**src/rtl/imm_decode_stage.sv**
```systemverilog
// ID-stage immediate generator: decodes the MIPS opcode into an extension
// mode and registers the immediate behind a 2-entry output/skid buffer.
package imm_decode_pkg;

    typedef enum logic [2:0] {
        MODE_NONE   = 3'd0,
        MODE_ZERO   = 3'd1,
        MODE_SIGN   = 3'd2,
        MODE_LUI    = 3'd3,
        MODE_BRANCH = 3'd4,
        MODE_JUMP   = 3'd5
    } imm_mode_e;

    typedef struct packed {
        logic [31:0] imm;
        imm_mode_e   mode;
        logic        illegal;
    } imm_res_t;

    localparam imm_res_t RES_RESET = '{
        imm:     32'h0,
        mode:    MODE_NONE,
        illegal: 1'b0
    };

endpackage

module imm_decode_stage
    import imm_decode_pkg::*;
#(
    parameter int unsigned BR_SHIFT    = 2,
    parameter logic [31:0] ILLEGAL_IMM = 32'h0
) (
    input  logic        clk,
    input  logic        rst_n,
    input  logic        flush,
    input  logic        in_valid,
    output logic        in_ready,
    input  logic [31:0] in_instr,
    output logic        out_valid,
    input  logic        out_ready,
    output logic [31:0] out_imm,
    output logic [2:0]  out_mode,
    output logic        out_illegal
);

    logic [5:0]  opcode;
    logic [15:0] imm16;
    logic [31:0] sext;

    logic is_zero;
    logic is_sign;
    logic is_lui;
    logic is_br;
    logic is_jmp;
    logic is_rtype;

    imm_res_t dec;

    assign opcode = in_instr[31:26];
    assign imm16  = in_instr[15:0];
    assign sext   = {{16{imm16[15]}}, imm16};

    always_comb begin
        is_zero  = opcode inside {6'h0C, 6'h0D, 6'h0E};
        is_sign  = opcode inside {[6'h08:6'h0B], 6'h20,
                                  6'h23, 6'h24, 6'h28, 6'h2B};
        is_lui   = (opcode == 6'h0F);
        is_br    = opcode inside {6'h01, [6'h04:6'h07]};
        is_jmp   = opcode inside {6'h02, 6'h03};
        is_rtype = (opcode == 6'h00);
    end

    // Anything outside the table falls through to the illegal default.
    always_comb begin
        dec = '{imm: ILLEGAL_IMM, mode: MODE_NONE, illegal: 1'b1};
        unique case (1'b1)
            is_zero: begin
                dec = '{imm: {16'h0, imm16},
                        mode: MODE_ZERO, illegal: 1'b0};
            end
            is_sign: begin
                dec = '{imm: sext,
                        mode: MODE_SIGN, illegal: 1'b0};
            end
            is_lui: begin
                dec = '{imm: {imm16, 16'h0},
                        mode: MODE_LUI, illegal: 1'b0};
            end
            is_br: begin
                dec = '{imm: sext << BR_SHIFT,
                        mode: MODE_BRANCH, illegal: 1'b0};
            end
            is_jmp: begin
                dec = '{imm: {4'h0, in_instr[25:0], 2'b00},
                        mode: MODE_JUMP, illegal: 1'b0};
            end
            is_rtype: begin
                dec = RES_RESET;
            end
            default: ;
        endcase
    end

    imm_res_t out_q;
    imm_res_t out_d;
    imm_res_t skid_q;
    imm_res_t skid_d;
    logic     out_valid_q;
    logic     out_valid_d;
    logic     skid_valid_q;
    logic     skid_valid_d;

    logic accept;
    logic out_xfer;

    // A flushed cycle never counts as an input transfer.
    assign accept   = in_valid & ~skid_valid_q & ~flush;
    assign out_xfer = out_valid_q & out_ready;

    always_comb begin
        out_d        = out_q;
        skid_d       = skid_q;
        out_valid_d  = out_valid_q;
        skid_valid_d = skid_valid_q;
        priority case (1'b1)
            flush: begin
                out_valid_d  = 1'b0;
                skid_valid_d = 1'b0;
            end
            skid_valid_q: begin
                if (out_xfer) begin
                    out_d        = skid_q;
                    skid_valid_d = 1'b0;
                end
            end
            accept: begin
                if (!out_valid_q || out_ready) begin
                    out_d       = dec;
                    out_valid_d = 1'b1;
                end else begin
                    skid_d       = dec;
                    skid_valid_d = 1'b1;
                end
            end
            out_xfer: begin
                out_valid_d = 1'b0;
            end
            default: ;
        endcase
    end

    always_ff @(posedge clk or negedge rst_n) begin
        if (!rst_n) begin
            out_q        <= RES_RESET;
            skid_q       <= RES_RESET;
            out_valid_q  <= 1'b0;
            skid_valid_q <= 1'b0;
        end else begin
            out_q        <= out_d;
            skid_q       <= skid_d;
            out_valid_q  <= out_valid_d;
            skid_valid_q <= skid_valid_d;
        end
    end

    assign in_ready    = ~skid_valid_q;
    assign out_valid   = out_valid_q;
    assign out_imm     = out_q.imm;
    assign out_mode    = out_q.mode;
    assign out_illegal = out_q.illegal;

endmodule

```
**config.mk**
```make
export PLATFORM = ihp-sg13g2
export DESIGN_NAME = imm_decode_stage
export DESIGN_NICKNAME = d
export VERILOG_FILES = /design/src/rtl/imm_decode_stage.sv
export SDC_FILE = /design/constraint.sdc
export NUM_CORES = 1
export LEC_CHECK = 0
export BUFFER_PORTS_ARGS = -buffer_cell sg13g2_buf_2
export CAP_MARGIN = 20
export CORE_MARGIN = 30
export CORE_UTILIZATION = 35
export CTS_BUF_LIST = sg13g2_buf_2
export DETAILED_ROUTE_END_ITERATION = 8
export SLEW_MARGIN = 30
export SYNTH_ARGS = -nofsm -noshare
export SYNTH_HDL_FRONTEND = slang
export SYNTH_SLANG_ARGS = --single-unit
export TNS_END_PERCENT = 50
```
**constraint.sdc**
```tcl
create_clock -name clk -period 1.4 [get_ports clk]
set_clock_uncertainty 0.15 [all_clocks]
set_input_delay 0.14 -clock clk [delete_from_list [all_inputs] [get_ports clk]]
set_output_delay 0.14 -clock clk [all_outputs]
set_load 0.03 [all_outputs]
```
== Word level (Yosys, flattened, before mapping) ==
Cells that the tools add are included.
Word-level totals
  register bits after elaboration: 74
  input bits: 37
  output and inout bits: 38
  word-level logic and storage cells: 63
Operators by class
  order comparisons: 4
  equality and inequality tests: 15
  muxes and demuxes: 15
  bitwise operators: 6
  reduce and logical (&&, ||, !) cells: 15
Operator list (number)
  36-bit case mux with 6 select lines: 1
  36-bit two-way mux: 4
  6-bit == test (second input constant): 5
  6-bit by 4-bit == test with 1-bit output (second input constant): 4
  6-bit by 2-bit == test with 1-bit output (second input constant): 2
  1-bit two-way mux: 10
  4-bit AND reduction: 2
  2-bit nonzero test: 4
  6-bit by 1-bit == test with 1-bit output (second input constant): 1
  6-bit by 3-bit greater-or-equal comparator with 1-bit output (second input constant): 1
  6-bit by 4-bit greater-or-equal comparator with 1-bit output (second input constant): 1
  6-bit by 3-bit <= comparator with 1-bit output (second input constant): 1
  6-bit by 4-bit <= comparator with 1-bit output (second input constant): 1
  6-bit logical NOT: 1
  3-bit nonzero test: 2
  6-bit nonzero test: 1
  1-bit AND: 3
  3-bit by 2-bit inequality test with 1-bit output (second input constant): 1
  1-bit NOT: 3
  3-bit AND reduction: 1
  1-bit logical AND: 2
  2-bit by 1-bit inequality test with 1-bit output (second input constant): 1
  2-bit inequality test (second input constant): 1
  1-bit logical NOT: 1
  1-bit logical OR: 1

== Depth between registers and ports, before layout ==
  word-level depth: 7
  gate-level depth with buffers: 8
  depth with buffers taken out: 5

== Worst setup path before layout ==
OpenSTA, ideal clock, no wires.
  path kind: register to register
  start point: reg out_valid_q (netlist: out_valid)
  end point: reg out_q, in the netlist out_imm[22]
  setup time: 0.129 ns
  arrival: 1.032 ns
  data required time: 1.121 ns
  slack: 0.088 ns
  stages on the path, launching flop included: 7
  path buffers: 2
  period minus slack after synthesis: 1.312 ns
  cell sequence: dfrbpq_1 or2_1 a221oi_1 buf_2 nand2_1 buf_2 o21ai_1
On the way
  longest elaborated chain between the ends: 4
  elaborated cells on any way between the ends: 6
  classes of those cells: 1 x eq/ne; 1 x bitwise; 4 x reduce/logical
Ends and longest elaborated chain
  start, declared: line 109  | logic out_valid_q;
  start signal, assigned: line 162  | out_valid_q <= out_valid_d;
  1-bit logical NOT: line 138  | if (!out_valid_q || out_ready) begin
  1-bit logical OR: line 138
  2-bit nonzero test (no line)
  4-bit AND reduction (no line) *
  end signal, assigned: line 160  | out_q <= out_d;
  end, declared: line 105  | imm_res_t out_q;
Mark *: on every way between the ends. The rest lies on a longest branch, timed or not.
A chain may end at the register's enable or synchronous reset.

== Worst setup path after layout ==
  start point: in in_instr[31]
  end point: reg skid_q[16] (netlist bit)
On the way
  longest elaborated chain between the ends: 4
  elaborated cells on any way between the ends: 24
  classes of those cells: 4 x order compare; 12 x eq/ne; 1 x mux; 7 x reduce/logical
Ends and longest elaborated chain
  start, declared: line 39  | input logic [31:0] in_instr,
  6-bit by 4-bit greater-or-equal comparator with 1-bit output (tied with other cells): line 66  | is_sign = opcode inside {[6'h08:6'h0B], 6'h20,
  1-bit logical AND, on equally long branches: line 66, 69
  6-bit nonzero test or 2-bit nonzero test (tied branches): line 66, 69
  36-bit case mux with 6 select lines *: line 77  | unique case (1'b1)
  end signal, assigned: line 161  | skid_q <= skid_d;
  end, declared: line 107  | imm_res_t skid_q;
Marks and branches as above.

==> impl_metrics.env <==
export IMPL_status="complete, but fails checks"
export IMPL_violations="max-fanout violations"
export IMPL_taps=0
export IMPL_start_util=0.359
export IMPL_clk_latency_ns=0.33
export IMPL_io_pins=75
export IMPL_cpMostUsedCell="buf_1"
export IMPL_worst_pin_slew_ns=0.253
export IMPL_numCtsBuffers=17
export IMPL_slew_headroom=0.899
export IMPL_cp_end_kind="flip-flop"
export IMPL_dieArea_um2=39600
export IMPL_synthTopCellsByArea="dfrbpq_1, o21ai_1, a221oi_1"
export IMPL_layout_min_cycle_time_ns=1.37
export IMPL_post_synth_top_area_fraction=0.536
export IMPL_syn_inst=403
export IMPL_hold_ws_ns=0.0552
export IMPL_min_period_over_period=0.977
export IMPL_vias_per_cell=6.28
export IMPL_cp_top_family="buffers and inverters"
export IMPL_syn_cell_area_um2=6770
export IMPL_start_kind="input pin"
export IMPL_clock_path_buffers=2
export IMPL_drtPass1Iterations=4
export IMPL_ant_nets=0
export IMPL_grt_usage=0.0591
export IMPL_slew_viol_final=0
export IMPL_htreeDepth=4
export IMPL_grt_antenna_before_repair=0
export IMPL_routabilityCongestion=0.547
export IMPL_required_ns=1.45
export IMPL_nets=616
export IMPL_n_fill_cell=1171
export IMPL_crit_buf_inv=6
export IMPL_overflow=0
export IMPL_cp_max_fo=8
export IMPL_synth_most_common_cell="o21ai_1"
export IMPL_p_leak_nw=680
export IMPL_routedWlPerCell_um=29.4
export IMPL_synth_seq_cells=74
export IMPL_cp_slowest_stage_delay_ns=0.40
export IMPL_final_cell_area_um2=8670
export IMPL_grt_pass1_wl_um=26200
export IMPL_finalPower_mw=4.95
export IMPL_clock_sinks=74
export IMPL_hold_violations=0
export IMPL_drv_cap=0
export IMPL_grt_pass1_vias=3740
export IMPL_critical_path_slowest_cell="dlygate4sd3_1"
export IMPL_die_w_um=199
export IMPL_synthTopCellsByCount="o21ai_1, dfrbpq_1, nand2_1, nand2b_1, a221oi_1"
export IMPL_peakVddDrop_v=0.00569
export IMPL_ys_warn_count=1
export IMPL_worstPathArrival_ns=1.42
export IMPL_port_buffers=74
export IMPL_final_layout_size_suffix_gt1_frac=0.220
export IMPL_grt_max_degree=17
export IMPL_dp_hpwl_um=13100
export IMPL_drc=0
export IMPL_powerDensity_nw_per_um2=571
export IMPL_synth_distinct_cells=24
export IMPL_wirelength_um=17100
export IMPL_syn_area_per_cell_um2=16.8
export IMPL_coreArea_um2=18900
export IMPL_cts_root_buffer="buf_2"
export IMPL_vias=3663
export IMPL_yosysTopAreaCell="dfrbpq_1"
export IMPL_drtIter0Drc=178
export IMPL_fp_dieH_um=199
export IMPL_place_area_um2=7750
export IMPL_crit_chain="buf_2 > buf_1 > nor4_2 > buf_8 > buf_1 > buf_1 > a22oi_1 > dlygate4sd3_1 > o21ai_1"
export IMPL_finalSetupViolCount=0
export IMPL_seq_area_frac_synth=0.536
export IMPL_fp_row_count=36
export IMPL_synthFlopType="dfrbpq_1"
export IMPL_diodes=0
export IMPL_cts_clk_slew_worst_paths_ns=0.06
export IMPL_crit_type="input pin to flip-flop"
export IMPL_tritoncts="done"
export IMPL_rsz0062_at_grt="true"
export IMPL_fmax_ghz=0.731
export IMPL_drv_fanout=1
export IMPL_syn_nets=440
export IMPL_hold_class="input pin to flip-flop"
export IMPL_area_growth_pct=28.0
cells in the final DEF (no fill, tap or decap), types with 8 or more instances in the layout:
master         count
a21oi_1           14
dfrbpq_1          73
nand2_1           40
nor2_1             8
and2_1            20
a221oi_1          30
nand2b_1          37
inv_1             11
nand3_1           18
buf_2            116
a22oi_1           17
o21ai_1           81
dlygate4sd3_1     38
buf_1             49
area by class of cell:
type,instances,area [um2],area share
sequential,74,3630,0.419
multi-input combinational,287,2810,0.324
timing repair buffer,194,2020,0.233
clock buffer,17,154,0.0178
clock inverter,6,32.7,0.00377
inverter,5,27.2,0.00314
flip-flops by register name (all words and copies together), names as in the netlist:
name          flops
out_imm          32
out_mode          3
skid_valid_q      1
out_illegal       1
skid_q           36
out_valid         1
per-stage QoR:
step	worst slack [ns]	cells	utilization	TNS (ns)
floorplan	0.0883	403	-	0
global placement	0.0102	518	0.410	0
detailed placement	-0.0174	518	0.410	-0.0750
CTS	-0.0400	578	0.452	-0.405
global route	-0.0155	583	0.459	-0.0429
finish	0.0327	583	0.459	0
routing by layer:
layer	share of wire	wire, um	track usage	vias up
Metal1	-	-	-	1861
Metal2	0.51	8730	0.148	1703
Metal3	0.45	7620	0.0943	97
Metal4	0.043	732	0	2
Metal5	0.0020	35	0	-
worst min-delay path, cell delays in order:
cell and delay, ns:
buf_2 0.08, nor4_2 0.05, buf_8 0.09, a21oi_1 0.08, a21oi_1 0.06
logic make-up (layout without fill, tap and decap cells):
logic type,after synthesis,count (layout),share of synthesized area
AO/OA/AOI/OAI,145,145,0.225
flip-flops,74,74,0.536
AND/OR/NAND/NOR,136,136,0.173
multiplexers,5,5,0.0134
XOR/XNOR,1,1,0.00214
buffers and inverters,42,222,0.0512
worst paths after layout:
path	startpoint	end	slack, ns	depth (start not counted)
worst max-delay path	in_instr[31]	skid_q[16]$_DFFE_PN0P_	0.03	9
worst min-delay path	in_instr[30]	out_mode[2]$_DFFE_PN0P_	0.06	5
worst max register to register	skid_valid_q$_DFF_PN0_	out_imm[30]$_DFFE_PN0P_	0.06	7
worst min register to register	skid_q[32]$_DFFE_PN0P_	skid_q[32]$_DFFE_PN0P_	0.14	2
max in group asynchronous	rst_n	out_imm[14]$_DFFE_PN0P_	0.34	4
min in group asynchronous	rst_n	skid_q[29]$_DFFE_PN0P_	0.29	2
power breakdown:
part / internal (mW) / switching (mW)
Combinational: 0.377 / 0.514
Clock: 0.249 / 0.469
Sequential: 3.24 / 0.100
repair_timing:
action,in CTS,in global routing
hold buffers,37,1
gates resized for setup,1,24
endpoints found under the hold margin,66,1
setup buffers,0,4
pin swaps,0,2
endpoints found under the setup margin,25,65
(Power assumes the default switching activity.)
